### config.mk
export PLATFORM = asap7
export DESIGN_NAME = dram_req_arbiter_flat
export DESIGN_NICKNAME = d
export VERILOG_FILES = /design/src/rtl/dram_req_arbiter_if.sv /design/src/rtl/dram_req_arbiter.sv /design/src/flat_wrapper.sv
export SDC_FILE = /design/constraint.sdc
export NUM_CORES = 1
export LEC_CHECK = 0
export BUFFER_PORTS_ARGS = -buffer_cell BUFx2_ASAP7_75t_R
export CAP_MARGIN = 10
export CORE_ASPECT_RATIO = 1.5
export CORE_MARGIN = 1.5
export CORE_UTILIZATION = 39
export CORNER = TC
export CTS_CLUSTER_SIZE = 10
export DETAILED_ROUTE_END_ITERATION = 8
export GPL_TIMING_DRIVEN = 0
export PLACE_DENSITY = 0.68
export SLEW_MARGIN = 40
export SYNTH_ARGS = -nofsm -noshare
export SYNTH_HDL_FRONTEND = slang
export SYNTH_SLANG_ARGS = --single-unit
### constraint.sdc
# times in ps, capacitances in fF
create_clock -name clk -period 735 [get_ports clk]
set_clock_uncertainty 15 [all_clocks]
set_input_delay 147 -clock clk [delete_from_list [all_inputs] [get_ports clk]]
set_output_delay 147 -clock clk [all_outputs]
set_load 5 [all_outputs]
### src/rtl/dram_req_arbiter_if.sv
`default_nettype none
// ============================================================================
//  Module      : dram_req_arbiter_if
//  Description : Bundle of the client-side and controller-FIFO-side signals
//                of the two-client DRAM request arbiter.
//                  slave  - arbiter view (drives acks, responses, FIFO strobes)
//                  master - environment view (clients + controller FIFOs)
//                Signals:
//                  cl_valid/cl_wr/cl_addr*/cl_wdata*  client requests
//                  cl_ack                             request accepted pulse
//                  rsp_valid/rsp_data/rsp_ready       read response handshake
//                  frq_*                              request FIFO push side
//                  fin_*                              input (write data) FIFO
//                  fout_*                             output (read data) FIFO
//                  error                              sticky protocol error
//  Revision    : 1.0 - initial release
// ============================================================================
interface dram_req_arbiter_if #(
    parameter int PAGE_LEN      = 32,
    parameter int LOG_ADDR_SIZE = 1,
    parameter int LOG_REQ_SIZE  = 1 + LOG_ADDR_SIZE
);
    logic [1:0]               cl_valid;
    logic [1:0]               cl_wr;
    logic [LOG_ADDR_SIZE-1:0] cl_addr0;
    logic [LOG_ADDR_SIZE-1:0] cl_addr1;
    logic [PAGE_LEN-1:0]      cl_wdata0;
    logic [PAGE_LEN-1:0]      cl_wdata1;
    logic [1:0]               cl_ack;

    logic [1:0]               rsp_valid;
    logic [PAGE_LEN-1:0]      rsp_data;
    logic [1:0]               rsp_ready;

    logic                     frq_write_en;
    logic [LOG_REQ_SIZE-1:0]  frq_write_data;
    logic                     frq_full;

    logic                     fin_write_en;
    logic [PAGE_LEN-1:0]      fin_write_data;
    logic                     fin_full;

    logic                     fout_read_en;
    logic [PAGE_LEN-1:0]      fout_read_data;
    logic                     fout_empty;

    logic                     error;

    modport slave (
        input  cl_valid, cl_wr, cl_addr0, cl_addr1, cl_wdata0, cl_wdata1,
        output cl_ack,
        output rsp_valid, rsp_data,
        input  rsp_ready,
        output frq_write_en, frq_write_data,
        input  frq_full,
        output fin_write_en, fin_write_data,
        input  fin_full,
        output fout_read_en,
        input  fout_read_data, fout_empty,
        output error
    );

    modport master (
        output cl_valid, cl_wr, cl_addr0, cl_addr1, cl_wdata0, cl_wdata1,
        input  cl_ack,
        input  rsp_valid, rsp_data,
        output rsp_ready,
        input  frq_write_en, frq_write_data,
        output frq_full,
        input  fin_write_en, fin_write_data,
        output fin_full,
        input  fout_read_en,
        output fout_read_data, fout_empty,
        input  error
    );
endinterface : dram_req_arbiter_if
`default_nettype wire

### src/rtl/dram_req_arbiter.sv
`default_nettype none
// ============================================================================
//  Module      : dram_req_arbiter
//  Description : Shares a single-page DRAM controller between two clients.
//                Granted requests are pushed into the controller request
//                FIFO ({addr, wr}, bit0 = wr) and write pages into its input
//                FIFO. Read pages from the output FIFO are routed back to the
//                issuing client through an in-order tag FIFO and a one-entry
//                response register.
//  Ports       : clk  - clock
//                rst  - asynchronous active-high reset
//                bus  - dram_req_arbiter_if.slave (clients + controller FIFOs)
//  Build macro : ARB_FIXED_PRIO_EN - strict priority (client 0 wins) instead
//                of round-robin; no arbitration pointer is built.
//  Revision    : 1.0 - initial release
// ============================================================================
module dram_req_arbiter #(
    parameter int PAGE_LEN      = 32,
    parameter int LOG_ADDR_SIZE = 1,
    parameter int LOG_REQ_SIZE  = 1 + LOG_ADDR_SIZE,
    parameter int TAG_DEPTH     = 4
) (
    input  wire logic          clk,
    input  wire logic          rst,
    dram_req_arbiter_if.slave  bus
);

    localparam int c_TAG_AW = (TAG_DEPTH > 1) ? $clog2(TAG_DEPTH) : 1;
    localparam logic [c_TAG_AW-1:0] c_PTR_ONE  = c_TAG_AW'(1);
    localparam logic [c_TAG_AW:0]   c_CNT_ONE  = (c_TAG_AW+1)'(1);
    localparam logic [c_TAG_AW:0]   c_CNT_FULL = (c_TAG_AW+1)'(TAG_DEPTH);

    typedef enum logic [0:0] {
        ST_ARB   = 1'b0,
        ST_ISSUE = 1'b1
    } state_t;

    // ------------------------------------------------------------------
    // Registers
    // ------------------------------------------------------------------
    state_t                   r_state;
    logic                     r_frq_we;
    logic [LOG_REQ_SIZE-1:0]  r_frq_wd;
    logic                     r_fin_we;
    logic [PAGE_LEN-1:0]      r_fin_wd;
    logic [1:0]               r_ack;
    logic                     r_gnt;       // client granted in the current ISSUE

    logic [TAG_DEPTH-1:0]     r_tag_mem;   // one bit per entry: issuing client
    logic [c_TAG_AW-1:0]      r_tag_wp;
    logic [c_TAG_AW-1:0]      r_tag_rp;
    logic [c_TAG_AW:0]        r_tag_cnt;

    logic [1:0]               r_rsp_valid;
    logic [PAGE_LEN-1:0]      r_rsp_data;
    logic                     r_error;

    // ------------------------------------------------------------------
    // Eligibility and grant selection
    // ------------------------------------------------------------------
    logic                     w_tag_full;
    logic                     w_tag_empty;
    logic [1:0]               w_elig;
    logic                     w_any_elig;
    logic                     w_gnt;
    logic                     w_sel_wr;
    logic [LOG_ADDR_SIZE-1:0] w_sel_addr;
    logic [PAGE_LEN-1:0]      w_sel_wdata;

    assign w_tag_full  = (r_tag_cnt == c_CNT_FULL);
    assign w_tag_empty = (r_tag_cnt == '0);

    // A write needs room in the input FIFO, a read needs a free tag slot.
    assign w_elig[0] = bus.cl_valid[0] & ~bus.frq_full &
                       (bus.cl_wr[0] ? ~bus.fin_full : ~w_tag_full);
    assign w_elig[1] = bus.cl_valid[1] & ~bus.frq_full &
                       (bus.cl_wr[1] ? ~bus.fin_full : ~w_tag_full);
    assign w_any_elig = |w_elig;

`ifdef ARB_FIXED_PRIO_EN
    assign w_gnt = ~w_elig[0];
`else
    logic r_ptr;   // client that gets first look in the next arbitration

    // Start from the pointer; fall over to the other client when the
    // pointed-to client is not eligible.
    assign w_gnt = r_ptr ? w_elig[1] : ~w_elig[0];

    always_ff @(posedge clk or posedge rst) begin
        if (rst) begin
            r_ptr <= 1'b0;
        end else if (r_state == ST_ISSUE) begin
            r_ptr <= ~r_gnt;
        end
    end
`endif

    assign w_sel_wr    = w_gnt ? bus.cl_wr[1]  : bus.cl_wr[0];
    assign w_sel_addr  = w_gnt ? bus.cl_addr1  : bus.cl_addr0;
    assign w_sel_wdata = w_gnt ? bus.cl_wdata1 : bus.cl_wdata0;

    // ------------------------------------------------------------------
    // Request FSM. The strobes are only ever high in ISSUE, and ISSUE always
    // returns to ARB, so the FIFO full flags are re-sampled after each push.
    // ------------------------------------------------------------------
    always_ff @(posedge clk or posedge rst) begin
        if (rst) begin
            r_state  <= ST_ARB;
            r_frq_we <= 1'b0;
            r_frq_wd <= '0;
            r_fin_we <= 1'b0;
            r_fin_wd <= '0;
            r_ack    <= 2'b00;
            r_gnt    <= 1'b0;
        end else begin
            case (r_state)
                ST_ARB: begin
                    if (w_any_elig) begin
                        r_frq_we <= 1'b1;
                        r_frq_wd <= {w_sel_addr, w_sel_wr};
                        r_fin_we <= w_sel_wr;
                        r_fin_wd <= w_sel_wdata;
                        r_ack    <= w_gnt ? 2'b10 : 2'b01;
                        r_gnt    <= w_gnt;
                        r_state  <= ST_ISSUE;
                    end
                end
                ST_ISSUE: begin
                    r_frq_we <= 1'b0;
                    r_fin_we <= 1'b0;
                    r_ack    <= 2'b00;
                    r_state  <= ST_ARB;
                end
                default: begin
                    r_state <= ST_ARB;
                end
            endcase
        end
    end

    // ------------------------------------------------------------------
    // Tag FIFO and response register
    // ------------------------------------------------------------------
    logic w_push;
    logic w_drain;
    logic w_load;
    logic w_tag_head;

    assign w_push     = (r_state == ST_ISSUE) & ~r_frq_wd[0];
    assign w_drain    = |(r_rsp_valid & bus.rsp_ready);
    assign w_load     = (~|r_rsp_valid | w_drain) & ~bus.fout_empty & ~w_tag_empty;
    assign w_tag_head = r_tag_mem[r_tag_rp];

    always_ff @(posedge clk or posedge rst) begin
        if (rst) begin
            r_tag_mem <= '0;
            r_tag_wp  <= '0;
            r_tag_rp  <= '0;
            r_tag_cnt <= '0;
        end else begin
            if (w_push) begin
                r_tag_mem[r_tag_wp] <= r_gnt;
                r_tag_wp            <= r_tag_wp + c_PTR_ONE;
            end
            if (w_load) begin
                r_tag_rp <= r_tag_rp + c_PTR_ONE;
            end
            case ({w_push, w_load})
                2'b10:   r_tag_cnt <= r_tag_cnt + c_CNT_ONE;
                2'b01:   r_tag_cnt <= r_tag_cnt - c_CNT_ONE;
                default: r_tag_cnt <= r_tag_cnt;
            endcase
        end
    end

    always_ff @(posedge clk or posedge rst) begin
        if (rst) begin
            r_rsp_valid <= 2'b00;
            r_rsp_data  <= '0;
        end else if (w_load) begin
            r_rsp_valid <= w_tag_head ? 2'b10 : 2'b01;
            r_rsp_data  <= bus.fout_read_data;
        end else if (w_drain) begin
            r_rsp_valid <= 2'b00;
        end
    end

    // ------------------------------------------------------------------
    // Sticky protocol error
    // ------------------------------------------------------------------
    logic w_err_orphan;
    logic w_err_ready;

    assign w_err_orphan = ~bus.fout_empty & w_tag_empty & ~w_push;
    assign w_err_ready  = |(bus.rsp_ready & ~r_rsp_valid);

    always_ff @(posedge clk or posedge rst) begin
        if (rst) begin
            r_error <= 1'b0;
        end else if (w_err_orphan | w_err_ready) begin
            r_error <= 1'b1;
        end
    end

    // ------------------------------------------------------------------
    // Outputs. The output FIFO pop is asserted in the same cycle its head is
    // captured: with a first-word-fall-through FIFO this is what allows a
    // fresh response every cycle without reading one word twice.
    // ------------------------------------------------------------------
    assign bus.cl_ack         = r_ack;
    assign bus.frq_write_en   = r_frq_we;
    assign bus.frq_write_data = r_frq_wd;
    assign bus.fin_write_en   = r_fin_we;
    assign bus.fin_write_data = r_fin_wd;
    assign bus.fout_read_en   = w_load;
    assign bus.rsp_valid      = r_rsp_valid;
    assign bus.rsp_data       = r_rsp_data;
    assign bus.error          = r_error;

endmodule : dram_req_arbiter
`default_nettype wire

### src/flat_wrapper.sv
// flat-port wrapper written by rule: the top's interface ports become plain ports
module dram_req_arbiter_flat 
#(
    parameter int PAGE_LEN      = 32,
    parameter int LOG_ADDR_SIZE = 1,
    parameter int LOG_REQ_SIZE  = 1 + LOG_ADDR_SIZE,
    parameter int TAG_DEPTH     = 4
)
  (clk, rst, bus_cl_valid, bus_cl_wr, bus_cl_addr0, bus_cl_addr1, bus_cl_wdata0, bus_cl_wdata1, bus_cl_ack, bus_rsp_valid, bus_rsp_data, bus_rsp_ready, bus_frq_write_en, bus_frq_write_data, bus_frq_full, bus_fin_write_en, bus_fin_write_data, bus_fin_full, bus_fout_read_en, bus_fout_read_data, bus_fout_empty, bus_error);
  dram_req_arbiter_if #(.PAGE_LEN(PAGE_LEN), .LOG_ADDR_SIZE(LOG_ADDR_SIZE), .LOG_REQ_SIZE(LOG_REQ_SIZE)) bus_i ();
  input  wire logic clk;
  input  wire logic rst;
  input wire logic [$bits(bus_i.cl_valid)-1:0] bus_cl_valid;
  input wire logic [$bits(bus_i.cl_wr)-1:0] bus_cl_wr;
  input wire logic [$bits(bus_i.cl_addr0)-1:0] bus_cl_addr0;
  input wire logic [$bits(bus_i.cl_addr1)-1:0] bus_cl_addr1;
  input wire logic [$bits(bus_i.cl_wdata0)-1:0] bus_cl_wdata0;
  input wire logic [$bits(bus_i.cl_wdata1)-1:0] bus_cl_wdata1;
  output wire logic [$bits(bus_i.cl_ack)-1:0] bus_cl_ack;
  output wire logic [$bits(bus_i.rsp_valid)-1:0] bus_rsp_valid;
  output wire logic [$bits(bus_i.rsp_data)-1:0] bus_rsp_data;
  input wire logic [$bits(bus_i.rsp_ready)-1:0] bus_rsp_ready;
  output wire logic [$bits(bus_i.frq_write_en)-1:0] bus_frq_write_en;
  output wire logic [$bits(bus_i.frq_write_data)-1:0] bus_frq_write_data;
  input wire logic [$bits(bus_i.frq_full)-1:0] bus_frq_full;
  output wire logic [$bits(bus_i.fin_write_en)-1:0] bus_fin_write_en;
  output wire logic [$bits(bus_i.fin_write_data)-1:0] bus_fin_write_data;
  input wire logic [$bits(bus_i.fin_full)-1:0] bus_fin_full;
  output wire logic [$bits(bus_i.fout_read_en)-1:0] bus_fout_read_en;
  input wire logic [$bits(bus_i.fout_read_data)-1:0] bus_fout_read_data;
  input wire logic [$bits(bus_i.fout_empty)-1:0] bus_fout_empty;
  output wire logic [$bits(bus_i.error)-1:0] bus_error;
  assign bus_i.cl_valid = bus_cl_valid;
  assign bus_i.cl_wr = bus_cl_wr;
  assign bus_i.cl_addr0 = bus_cl_addr0;
  assign bus_i.cl_addr1 = bus_cl_addr1;
  assign bus_i.cl_wdata0 = bus_cl_wdata0;
  assign bus_i.cl_wdata1 = bus_cl_wdata1;
  assign bus_cl_ack = bus_i.cl_ack;
  assign bus_rsp_valid = bus_i.rsp_valid;
  assign bus_rsp_data = bus_i.rsp_data;
  assign bus_i.rsp_ready = bus_rsp_ready;
  assign bus_frq_write_en = bus_i.frq_write_en;
  assign bus_frq_write_data = bus_i.frq_write_data;
  assign bus_i.frq_full = bus_frq_full;
  assign bus_fin_write_en = bus_i.fin_write_en;
  assign bus_fin_write_data = bus_i.fin_write_data;
  assign bus_i.fin_full = bus_fin_full;
  assign bus_fout_read_en = bus_i.fout_read_en;
  assign bus_i.fout_read_data = bus_fout_read_data;
  assign bus_i.fout_empty = bus_fout_empty;
  assign bus_error = bus_i.error;
  dram_req_arbiter #(.PAGE_LEN(PAGE_LEN), .LOG_ADDR_SIZE(LOG_ADDR_SIZE), .LOG_REQ_SIZE(LOG_REQ_SIZE), .TAG_DEPTH(TAG_DEPTH)) u_core (.clk(clk), .rst(rst), .bus(bus_i));
endmodule
==> summary by stage, run 1 <==
Floorplanning
In this run the count of I/O pins placed on the die edge is 183. Once the floorplan was initialized, standard cells occupied 40.0% of the core. From bottom edge to top edge, the die measures 18.2 um. The floorplan step set the die width to 13.1 um. The die covers 239 um2. The area inside the core boundary is 150 um2. Row generation in the floorplan step produced 55 rows.

Detailed routing
In the final routing, the length of wire on M2 measures 523 um. The vias per cell is 6.00. The routed length on M3 is 671 um.

The first TritonRoute pass finished after 4 iterations. The number of nets still failing antenna checks after routing is 0. The number of DRC violations after detailed routing is 0. Summed over all nets, wire length on M4 after detailed routing comes to 157 um. For this block, the initial DRC count from the detailed router was 120. The final routed wire length divided by cell count is 1.93 um. The total via count in the routed design is 4,553. The post-detailed-routing wire length is 1470 um.

Synth
The number of warning messages in the yosys log is 1. The post-synthesis instance area is 60.0 um2. The synthesized design spends more area on one cell type than any other, namely DFFASRHQNx1_ASAP7_75t_R. The number of standard cells after synthesis is 364. The distinct cell type count after synthesis is 30.

By area the synthesized netlist is led by DFFASRHQNx1_ASAP7_75t_R (55%), AO222x2_ASAP7_75t_R (10%), INVx1_ASAP7_75t_R (6.2%), OA21x2_ASAP7_75t_R (6.1%), OR2x2_ASAP7_75t_R (5.0%). The number of synthesized register bits is 87. The post-synthesis area per instance is 0.165 um2. The sequential share of the synthesized area is 54.9%. Of the post-synthesis cell area, the dominant cell type holds 54.9%.

STA
The highest attainable clock frequency is 1910 MHz. The count of final hold-check violations was 0. Counting I/O delays and the setup requirement, the final critical path takes 523 ps. The total count of max-transition violations in the final report is 0. The final count of negative-setup-slack endpoints is 0.

The setup TNS is 0 ps. For the pin with the worst max-slew slack, the measured transition is 64.2 ps. In this run the tightest slew margin relative to its limit is 79.9%.

Setup repair after global routing left no endpoint under its margin. Dividing the final minimum period by the clock period gives 71.2%.

Clock network
The hold buffer count at cts is 0. The later pin in the worst-skew pair is clocked with a latency of 64 ps. The clock sink count is 87.

Counting the buffers created by CTS gives 9. The number of instances resized during post-cts repair is 0. The H-tree was split into 3 levels. The maximum number of buffers from clock root to sink is 2. The clock tree root buffer cell is BUFx4_ASAP7_75t_R. The clock-pin slew on the worst setup and hold paths is 27 ps. TritonCTS built the clock tree. The post-CTS setup buffer count is 0.

Run status
The run finished with clean final reports.

Layout
In the layout the commonest cells are BUFx2_ASAP7_75t_R (189), DFFASRHQNx1_ASAP7_75t_R (87), TIEHIx1_ASAP7_75t_R (87). The post-synthesis to final-layout area growth is 37.6%. The most common cell after layout, fill and taps aside is BUFx2_ASAP7_75t_R. The final layout contains 754 nets.

The number of antenna diodes in the final layout is 0. The post-route non-filler standard cell count is 759. Cells with a size suffix above 1 make up 52.9% of the layout.

Global route
The total overflow left after global routing is 0. The largest net degree at the start of global routing is 34. For this run, the total global-route usage over all layers was measured as 7.41%. The first global-routing pass estimated 2300 um of wire. The number of global-route vias before repair is 4,574.

Worst setup path
The most critical setup path has its startpoint at bus_rsp_ready[0]. The capturing instance or port of the critical path is bus_fout_read_en. Counting cells, the worst reg-to-reg path comes to 7. The origin of the critical flop-to-flop path is u_core.r_tag_cnt[2]$_DFFE_PP0P_. The register-to-register setup slack is 438 ps. The category of the critical setup timing path is input pin to output port. For the worst setup path, the data arrival time is 361 ps. STA classifies the critical path endpoint as an output port. Along the worst path, the maximum fanout reaches 10. In this run the critical register-to-register path is captured at u_core.bus.fin_write_data[26]$_DFFE_PP0P_. STA classifies the critical path startpoint as an input pin.

The data required time of the critical path is 573 ps.

Placement
The wire-length estimate of the detail-placed layout is 1200 um. The instance count after placement with tap cells included is 744. Port buffering added 182 buffers. The congestion estimate from routability-driven global placement came to 0.549.

Power
The cell area power density is 8120 nW/um2. The static leakage is 0.0576 uW. The largest voltage drop on the vdd net is 0.00259 V.

Run
Max-cap violations in this run came to 0.

Min path
The path type of the worst min-delay path is register to register. The number of stages on the worst hold path is 1.
## cell families after synthesis
| kind of cell | Yosys count | synth area share [%] |
|---|---|---|
| simple gates | 64 | 10.2 |
| buf+inv | 108 | 11.9 |
| flops | 87 | 54.9 |
| compound gates | 98 | 21.4 |
| xor+xnor | 6 | 1.63 |
| other cells | 1 | 0.0729 |
## worst min-delay path by stage
stage	slack [ps]	startpoint	end
finish	44	u_core.r_tag_mem[1]$_DFFE_PP0P_	u_core.r_tag_mem[1]$_DFFE_PP0P_
CTS	45	u_core.r_tag_mem[1]$_DFFE_PP0P_	u_core.r_tag_mem[1]$_DFFE_PP0P_
global route	47	u_core.r_tag_mem[2]$_DFFE_PP0P_	u_core.r_tag_mem[2]$_DFFE_PP0P_
global placement	45	u_core.r_tag_mem[1]$_DFFE_PP0P_	u_core.r_tag_mem[1]$_DFFE_PP0P_
detailed placement	46	u_core.r_tag_mem[1]$_DFFE_PP0P_	u_core.r_tag_mem[1]$_DFFE_PP0P_
floorplan	43	u_core.r_tag_mem[2]$_DFFE_PP0P_	u_core.r_tag_mem[2]$_DFFE_PP0P_
## per-layer routing
metal	global-route usage, %	share of wire [%]	vias up
M7	0	0	-
M6	0	0	0
M5	3.61	7.9	0
M4	3.20	11	103
M3	14.4	46	336
M2	15.3	36	2425
M1	-	-	1689
## cell usage after synthesis (all sizes together)
library cell  number
TIEHI              1
AND5               1
OAI21              3
AND3               6
AO21              11
AO222             35
INV               87
AOI211             3
NAND3              2
AND4               1
OR4                2
OA21              36
AND2               4
OR3                4
OA211              3
DFFASRHQN         87
NOR2               5
AO22               1
AOI21              5
BUF               21
XNOR2              6
NAND2              5
OR2               34
AO32               1
## power breakdown
part           switching [uW]  internal (uW)  total, uW
combinational             194            157        350
clock                    45.7           37.3       83.0
sequential               24.9            212        237
total                     264            406        671
## sequential cells by signal (all words and copies together) (netlist names)
register / count
u_core.r_ptr: 1
u_core.r_state: 1
u_core.r_tag_cnt: 3
u_core.bus.fin_write_data: 32
u_core.r_tag_wp: 2
u_core.bus.frq_write_en: 1
u_core.r_gnt: 1
u_core.bus.rsp_valid: 2
u_core.bus.fin_write_en: 1
u_core.r_tag_rp: 2
u_core.bus.cl_ack: 2
u_core.bus.frq_write_data: 2
u_core.bus.error: 1
u_core.r_tag_mem: 4
u_core.bus.rsp_data: 32
## per-stage QoR
stage / instance area, um2 / utilization, % / hold slack [ps] / total power (uW) / setup slack, ps
floorplan: 63.8 / - / 43.3 / 506 / 280
global placement: 80.3 / 53.5 / 45.3 / 589 / 217
detailed placement: 80.9 / 54.0 / 45.9 / 594 / 214
CTS: 82.6 / 55.1 / 44.9 / 675 / 214
global route: 82.6 / 55.1 / 46.8 / 694 / 205
finish: 82.6 / 55.1 / 43.6 / 671 / 212
## critical path, cell delays in order
cell and delay, ps:
BUFx2_ASAP7_75t_R 20, OR2x2_ASAP7_75t_R 24, AO21x1_ASAP7_75t_R 39, NAND3x2_ASAP7_75t_R 35
INVx2_ASAP7_75t_R 15, BUFx6f_ASAP7_75t_R 25, BUFx12f_ASAP7_75t_R 22, BUFx2_ASAP7_75t_R 28
## layout make-up
class / instances / area [um2]
tie cells: 87 / 3.81
clock buffers: 13 / 1.47
fillers: 782 / 67.4
plain buffers: 21 / 3.28
clock inverters: 2 / 0.160
flip-flops and latches: 87 / 33.0
repair buffers: 184 / 13.9
well taps: 110 / 3.21
inverters: 87 / 3.88
multi-input cells: 168 / 19.9
Power figures use the tool's default switching activity.
==> run 2, diff against run 1 <==
--- a/config.mk
+++ b/config.mk
@@ -5,6 +5,7 @@
 export SDC_FILE = /design/constraint.sdc
 export NUM_CORES = 1
 export LEC_CHECK = 0
+export ABC_AREA = 1
 export BUFFER_PORTS_ARGS = -buffer_cell BUFx2_ASAP7_75t_R
 export CAP_MARGIN = 10
 export CORE_ASPECT_RATIO = 1.5
@@ -14,7 +15,7 @@
 export CTS_CLUSTER_SIZE = 10
 export DETAILED_ROUTE_END_ITERATION = 8
 export GPL_TIMING_DRIVEN = 0
-export PLACE_DENSITY = 0.68
+export PLACE_DENSITY = 0.67
 export SLEW_MARGIN = 40
 export SYNTH_ARGS = -nofsm -noshare
 export SYNTH_HDL_FRONTEND = slang
==> constraint.sdc (replaced) <==
# times in ps, capacitances in fF
create_clock -name clk -period 450 [get_ports clk]
set_clock_uncertainty 15 [all_clocks]
set_input_delay 90 -clock clk [delete_from_list [all_inputs] [get_ports clk]]
set_output_delay 90 -clock clk [all_outputs]
set_load 5 [all_outputs]
==> run 2 against run 1 <==
Compared with the run above:
- first-iteration DRC count is 10% lower
- flip-flop and latch count stayed put
- via count is 24% higher
- critical endpoint unchanged
- highest routed layer unchanged
- critical path depth is 2 lower
- largest power group unchanged
==> summary by stage, run 2 <==
Power
The largest voltage drop on the vdd net was 0.00390 V (+50%). The internal cell power is 728 uW (+79%). The cell area power density is 13,700 nW/um2 (+69%). The part of the total power dissipated in combinational logic is 58.6% (+6.3 points). The switching part of the total is 47.7% (+8.2 points). The power share of the clock group came to 10.0% (-2.4 points).

The net switching component of the power came to 663 uW (+150%). The sequential power share is 31.4% (-4.0 points). The total chip power is 1390 uW (+110%). The static leakage came to 0.0654 uW (+14%).

Synth
The distinct cell type count after synthesis is 32 (+6.7%). The number of standard cells after synthesis is 600 (+65%). Ranked by total cell area, the synthesized netlist is headed by DFFASRHQNx1_ASAP7_75t_R (42%), OAI21x1_ASAP7_75t_R (12%), AOI21x1_ASAP7_75t_R (11%), INVx1_ASAP7_75t_R (8.9%), NOR2x1_ASAP7_75t_R (8.4%). The library cell occupying the most area in the post-synthesis netlist is DFFASRHQNx1_ASAP7_75t_R. The post-synthesis area per instance is 0.129 um2 (-21%).

The number of warning messages in the yosys log is 1 (unchanged). The fraction of registers with async set or reset after synthesis was 100% (unchanged). The number of synthesized register bits came to 87 (unchanged).

The most used flip-flop cell after synthesis is DFFASRHQNx1_ASAP7_75t_R. The sequential share of the synthesized area is 42.5% (-12 points). The share of the synthesized area in the top cell type is 42.5% (-12 points).

Sorting the synthesized cells by how often they occur yields INVx1_ASAP7_75t_R (158), DFFASRHQNx1_ASAP7_75t_R (87), OAI21x1_ASAP7_75t_R (78). The post-synthesis instance area is 77.7 um2 (+29%). In the post-synthesis netlist, the cell with the most instances is INVx1_ASAP7_75t_R.

Global route
The global routing usage on M3 is 13.9% (-0.48 points). The global router's overall resource usage is 7.25% (-0.16 points). The largest net degree at the start of global routing is 32 (-5.9%).

The M2 track utilization from global routing was 15.5% (+0.16 points). The number of global-route vias before repair is 5,367 (+17%). The overall overflow remaining after global route is 0 (unchanged). The layer flagged by global routing as most heavily used is M2. The M4 global-route usage is 3.80% (+0.60 points). The wire length of the first global-routing pass was 2750 um (+20%).

Layout
The cell area after layout came to 101 um2 (+23%). The multi-input combinational cell area was 33.6 um2 (+69%). The combined flip-flop and latch cell area is 33.0 um2 (unchanged).

The number of nets in the layout is 991 (+31%). The library cells used most frequently in the layout, excluding fill and tap cells, are BUFx2_ASAP7_75t_R (194), INVx1_ASAP7_75t_R (157), DFFASRHQNx1_ASAP7_75t_R (87), TIEHIx1_ASAP7_75t_R (87), OAI21x1_ASAP7_75t_R (78). The most common cell after layout, fill and taps aside is BUFx2_ASAP7_75t_R. The antenna diode instance count is 0 (unchanged).

The post-synthesis to final-layout area growth is 30.6%. The count of fill cells added during filler insertion came to 1,103 (+41%). The post-route non-filler standard cell count is 1,013 (+33%). The share of post-route cells with drive strength above 1 is 29.0% (-24 points).

Worst setup path
The stage delay of the slowest cell on the critical path is 83 ps (+44 ps). The highest-delay cell along the critical path is DFFASRHQNx1_ASAP7_75t_R. The highest net fanout along the worst path is 10 (unchanged). STA classifies the critical path startpoint as a register. The origin of the critical flop-to-flop path is u_core.r_tag_cnt[1]$_DFFE_PP0P_. In this run the critical register-to-register path is captured at u_core.bus.fin_write_data[19]$_DFFE_PP0P_.

The library cell appearing most often on the critical path is BUFx6f_ASAP7_75t_R. The sort of element at the end of the critical path is an output port. The signal arrival time at the worst endpoint is 310 ps (-51 ps).

The category of the critical setup timing path is register to output port. The signal on the critical path passes through NAND2x2 > OAI21x1 > AOI21x1 > BUFx6f > BUFx6f > BUFx2. The data required time of the critical path is 345 ps (-228 ps). The number of cell instances on the worst register-to-register path was 8 (+1). The register-to-register setup slack was 122 ps (-316 ps).

Clock network
The number of buffers created by CTS is 9 (unchanged). The hold buffer count at cts is 0 (unchanged). The tree is rooted in a BUFx4_ASAP7_75t_R.

The source-to-sink clock delay at the later pin of the worst-skew pair came to 67 ps (+3 ps). The clock sink count is 87 (unchanged). The clock-pin slew on the worst setup and hold paths is 31 ps (+5 ps). The level count of the clock H-tree is 3 (unchanged). The clock tree from TritonCTS is done. The maximum number of buffers from clock root to sink was 2 (unchanged).

STA
The setup TNS is 0 ps (unchanged). The final critical path time including I/O delays and setup is 415 ps. The tightest hold margin came to 16.9 ps (-26.7 ps). The total count of max-transition violations in the final report is 0 (unchanged). The final worst-path cycle share is 92.3%. Based on the critical path, the design can be clocked at up to 2410 MHz.

The count of final hold-check violations is 0 (unchanged). The final count of negative-setup-slack endpoints is 0 (unchanged). The worst max-slew margin expressed relative to the limit is 66.1% (-14 points). Setup repair after global routing left no endpoint under its margin. The slew of the pin with the lowest slew margin is 109 ps (+44.4 ps).

Detailed routing
The first-pass iteration count of the detailed router is 6 (+2). The vias per cell is 5.58 (-7.0%). The post-detailed-routing wire length is 1740 um (+18%). The routed length on M3 is 791 um (+18%). The M2 wire length is 635 um (+21%).

The number of nets still failing antenna checks after routing was 0 (unchanged). The routed length on M4 is 225 um (+43%). The number of DRC markers in iteration 0 is 108 (-10%). The number of DRC violations after detailed routing is 0 (unchanged).

The total via count in the routed design is 5,649 (+24%). The final routed wire length divided by cell count is 1.72 um (-11%).

Floorplanning
The count of boundary I/O pins is 183 (unchanged). The area inside the core boundary is 196 um2 (+30%). The initial core utilization came to 39.7% (-0.32 points).

The die outline height was 20.3 um (+11%). The area enclosed by the die boundary is 295 um2 (+23%). The horizontal extent of the die is 14.5 um (+11%).

The number of cell rows is 63 (+15%).

Placement
The final RePlAce weighted congestion is 0.547 (-0.36%). The instance count after placement with tap cells included is 996 (+34%). The number of buffers added on ports is 182 (unchanged). The sum of net half-perimeters after detailed placement came to 1450 um (+21%). The total placed instance area is 99.1 um2 (+22%).

Run status
The flow ran to the end, and the final reports show no timing, DRC or antenna violations.

Run
The number of maximum-capacitance violations was 0 (unchanged).

Min path
The path type of the worst min-delay path is input pin to async pin.
==> run 2: changes by cell type in the layout (fill, tap and decap cells not counted), moves of 6 or more <==
cell	delta
OAI21x1_ASAP7_75t_R	+75
NAND2x1_ASAP7_75t_R	+14
AOI21x1_ASAP7_75t_R	+68
NOR2x1_ASAP7_75t_R	+70
AO21x1_ASAP7_75t_R	+26
NAND3x1_ASAP7_75t_R	+6
OA21x2_ASAP7_75t_R	-33
INVx1_ASAP7_75t_R	+73
BUFx3_ASAP7_75t_R	+7
AO222x2_ASAP7_75t_R	-35
AND3x1_ASAP7_75t_R	-6
OR2x2_ASAP7_75t_R	-33
==> run 2: per-layer routing <==
metal  up-vias  part of all wire [%]
M7           -                     0
M6           0                     0
M5           0                   4.9
M4          70                    13
M3         323                    46
M2        2957                    37
M1        2299                     -
==> run 2: critical path: cells and delay by family, from the launching register on <==
| family | cells | cell delay (ps) |
|---|---|---|
| flip-flops | 1 | 83 |
| buffers and inverters | 3 | 80 |
| AND/OR/NAND/NOR | 1 | 35 |
| AO/OA/AOI/OAI | 2 | 40 |
==> run 2: final cells by class <==
class | count | share of cell area, %
clock buffer | 10 | 1.08
tap | 126 | 3.62
timing repair buffer | 185 | 13.8
buffer | 34 | 3.72
inverter | 162 | 7.18
tie | 87 | 3.75
sequential | 87 | 32.5
clock inverter | 6 | 1.21
multi-input combinational | 316 | 33.1
==> run 2: cell families after synthesis <==
group / synth area share, %
simple gates: 13.8
other cells: 0.0563
compound gates: 28.4
xor+xnor: 1.03
buf+inv: 14.2
flops: 42.5
==> run 2: repair_timing <==
action	4_1_cts	5_1_grt
resized for setup	0	0
setup endpoints to repair	1	0
setup buffers	1	0
==> run 2: worst max path at each step <==
| stage | startpoint | slack [ps] | end |
|---|---|---|---|
| after floorplan | u_core.bus.rsp_valid[0]$_DFFE_PP0P_ | 114 | bus_fout_read_en |
| after global placement | rst | 25 | u_core.bus.fin_write_data[23]$_DFFE_PP0P_ |
| after detailed placement | bus_rsp_ready[0] | 64 | bus_fout_read_en |
| after CTS | u_core.r_tag_cnt[0]$_DFFE_PP0P_ | 31 | bus_fout_read_en |
| after global routing | u_core.r_tag_cnt[1]$_DFFE_PP0P_ | 16 | bus_fout_read_en |
| final | u_core.r_tag_cnt[1]$_DFFE_PP0P_ | 35 | bus_fout_read_en |
==> run 2: power by group through the flow <==
stage               registers [uW]  logic [uW]  clock network (uW)
floorplan                      439         647                   0
global placement               445         817                   0
detailed placement             446         823                   0
CTS                            438         826                 143
global route                   443         858                 149
finish                         437         815                 139
==> run 2: through the flow <==
stage	setup WS (ps)	util [%]
finish	34.7	51.9
global route	16.3	51.9
CTS	30.8	51.9
detailed placement	64.0	50.6
global placement	24.7	50.3
floorplan	114	-
==> run 3, diff against run 2 <==
--- a/config.mk
+++ b/config.mk
@@ -9,7 +9,7 @@
 export BUFFER_PORTS_ARGS = -buffer_cell BUFx2_ASAP7_75t_R
 export CAP_MARGIN = 10
 export CORE_ASPECT_RATIO = 1.5
-export CORE_MARGIN = 1.5
+export CORE_MARGIN = 2
 export CORE_UTILIZATION = 39
 export CORNER = TC
 export CTS_CLUSTER_SIZE = 10
==> run 3 against run 2 <==
Compared with the run above:
- cell area decreased by 0.59%
- critical path type unchanged
- highest routed layer unchanged
- via count decreased by 1.8%
- maximum frequency increased by 0.64%
- setup slack improved by 2.6 ps
==> summary by stage, run 3 (synthesis gave the netlist of run 2 again) <==
Power
The largest voltage drop on the vdd net was 0.00374 V (-4.0%). The cell area power density is 13,800 nW/um2 (+0.55%). The static leakage is 0.0655 uW (+0.13%). The total chip power is 1390 uW (about the same).

STA
The slew of the pin with the lowest slew margin is 109 ps (+0.473 ps). The total count of max-transition violations in the final report is 0 (unchanged). The final critical path time including I/O delays and setup is 413 ps (-2.64 ps). The setup TNS is 0 ps (unchanged). The final count of negative-setup-slack endpoints is 0 (unchanged). The count of final hold-check violations was 0 (unchanged). Setup repair after global routing left no endpoint under its margin. The final worst-path cycle share is 91.7% (-0.59 points). The final critical-path setup slack is 37.4 ps (+2.64 ps). The worst max-slew margin expressed relative to the limit is 65.9% (-0.15 points).

The highest attainable clock frequency is 2420 MHz (+0.64%).

Detailed routing
The number of nets still failing antenna checks after routing is 0 (unchanged). The post-detailed-routing wire length was 1800 um (+3.3%). The first-pass iteration count of the detailed router is 3 (-3). The number of DRC violations after detailed routing was 0 (unchanged). The routed length on M3 is 812 um (+2.7%). The final routed wire length divided by cell count is 1.77 um (+3.3%). The routed length on M4 is 238 um (+5.8%). The vias per cell is 5.47 (-1.8%). The M2 wire length came to 662 um (+4.3%). The total via count in the routed design was 5,546 (-1.8%). The number of DRC markers in iteration 0 came to 74 (-31%).

Worst setup path
The worst setup path is of the register to output port kind. The worst setup path is captured at an output port. STA classifies the critical path startpoint as a register.

The highest net fanout along the worst path came to 10 (unchanged). The signal on the critical path passes through NAND2x2 > OAI21x1 > AOI21x1 > BUFx6f > BUFx6f > BUFx2. The library cell appearing most often on the critical path is BUFx6f_ASAP7_75t_R. The stage delay of the slowest cell on the critical path came to 81 ps (-2 ps).

The signal arrival time at the worst endpoint is 308 ps (-3 ps). The highest-delay cell along the critical path is DFFASRHQNx1_ASAP7_75t_R. The data required time of the critical path is 345 ps (about the same).

Floorplanning
The count of boundary I/O pins is 183 (unchanged). The die outline height is 21.3 um (+4.9%). The area enclosed by the die boundary came to 330 um2 (+12%). The horizontal extent of the die is 15.5 um (+6.9%). The area inside the core boundary is 195 um2 (-0.47%). The initial core utilization is 39.9% (+0.19 points). The number of cell rows is 63 (unchanged).

Layout
The share of post-route cells with drive strength above 1 is 29.0% (unchanged). The count of fill cells added during filler insertion is 1,118 (+1.4%). The antenna diode instance count was 0 (unchanged). In the layout the commonest cells are BUFx2_ASAP7_75t_R (196), INVx1_ASAP7_75t_R (157), DFFASRHQNx1_ASAP7_75t_R (87), TIEHIx1_ASAP7_75t_R (87), OAI21x1_ASAP7_75t_R (78). The multi-input combinational cell area came to 33.6 um2 (unchanged). Relative to the synthesized area, the layout overhead comes to 29.9%. The most common cell after layout, fill and taps aside is BUFx2_ASAP7_75t_R. The combined flip-flop and latch cell area is 33.0 um2 (unchanged).

The number of nets in the layout is 992 (+0.10%). The final design utilization came to 51.8% (-0.062 points).

Clock network
The number of instances resized during post-cts repair was 0 (unchanged). The number of buffers created by CTS is 9 (unchanged). TritonCTS built the clock tree.

The level count of the clock H-tree is 3 (unchanged). The clock tree root buffer cell is BUFx4_ASAP7_75t_R. The clock sink count is 87 (unchanged). The source-to-sink clock delay at the later pin of the worst-skew pair came to 64 ps (-3 ps). The clock-pin slew on the worst setup and hold paths is 29 ps (-3 ps).

The maximum number of buffers from clock root to sink was 2 (unchanged).

Global route
The global router's overall resource usage is 6.62% (-0.63 points). The overall overflow remaining after global route came to 0 (unchanged). The wire length of the first global-routing pass came to 2820 um (+2.4%). The largest net degree at the start of global routing is 37 (+16%). The number of global-route vias before repair is 5,226 (-2.6%).

Placement
The sum of net half-perimeters after detailed placement is 1520 um (+5.1%). The pre-CTS setup slack came to 66.2 ps (+2.20 ps). The final RePlAce weighted congestion is 0.538 (-1.8%). The number of buffers added on ports is 182 (unchanged).

Run status
The flow ran to the end, and the final reports show no timing, DRC or antenna violations.

Min path
The path class of the tightest hold or removal check is input pin to async pin.

Run
The number of maximum-capacitance violations is 0 (unchanged).
-- run 3: cell count changes in the layout (fill, tap and decap cells not counted), sizes merged --
cell     change
BUF          +4
CKINVDC      -3
INV          -1
-- run 3: per-layer routing --
| layer | global-route usage (%) | share of wire (%) | vias to the layer above |
|---|---|---|---|
| M7 | 0 | 0 | - |
| M6 | 0 | 0 | 0 |
| M5 | 2.16 | 4.6 | 0 |
| M4 | 4.44 | 13 | 66 |
| M3 | 12.7 | 45 | 291 |
| M2 | 13.3 | 37 | 2889 |
| M1 | - | - | 2300 |
-- run 3: area by class of cell --
type,instances,share of cell area (%)
Multi-Input combinational cell,316,33.3
Sequential cell,87,32.7
Timing Repair Buffer,186,14.0
Inverter,162,7.23
Tie cell,87,3.77
Buffer,34,3.74
Tap cell,126,3.64
Clock buffer,13,1.46
Clock inverter,2,0.159
-- run 3: worst max-delay path, delay by kind of cell, from the launching register on --
family	cells	cell delay, ps
AOI/OAI and AO/OA	2	43
DFF	1	81
and+or+nand+nor	1	36
buffers and inverters	3	81
-- run 3: path summary, 6_finish.rpt --
| kind | slack, ps | start | depth (start not counted) | to |
|---|---|---|---|---|
| max | 37 | u_core.r_tag_cnt[1]$_DFFE_PP0P_ | 6 | bus_fout_read_en |
| min | 14 | rst | 2 | u_core.bus.fin_write_data[11]$_DFFE_PP0P_ |
| max in group asynchronous | 332 | rst | 3 | u_core.r_gnt$_DFFE_PP0P_ |
| min reg2reg | 41 | u_core.bus.cl_ack[0]$_DFFE_PP0P_ | 1 | u_core.bus.cl_ack[0]$_DFFE_PP0P_ |
| max reg2reg | 132 | u_core.r_tag_cnt[1]$_DFFE_PP0P_ | 8 | u_core.bus.fin_write_data[17]$_DFFE_PP0P_ |
| min in group clk | 25 | bus_fout_read_data[12] | 2 | u_core.bus.rsp_data[12]$_DFFE_PP0P_ |
-- run 3: through the flow --
step | hold WS, ps | cells | instance area (um2)
global route | 11.3 | 1013 | 101
floorplan | 39.9 | 686 | 81.4
CTS | 13.7 | 1011 | 101
global placement | 41.9 | 994 | 98.4
detailed placement | 41.9 | 996 | 99.1
finish | 13.8 | 1013 | 101
-- run 3: report_power, final --
| part | internal [uW] | total [uW] | switching (uW) |
|---|---|---|---|
| registers | 376 | 437 | 61.1 |
| logic | 302 | 817 | 515 |
| clock network | 60.9 | 136 | 75.1 |
-- run 3: timing repair --
item                       CTS  global route
setup buffers                0             2
setup endpoints to repair    0             1
hold endpoints to repair     0             0
hold buffers                 0             0
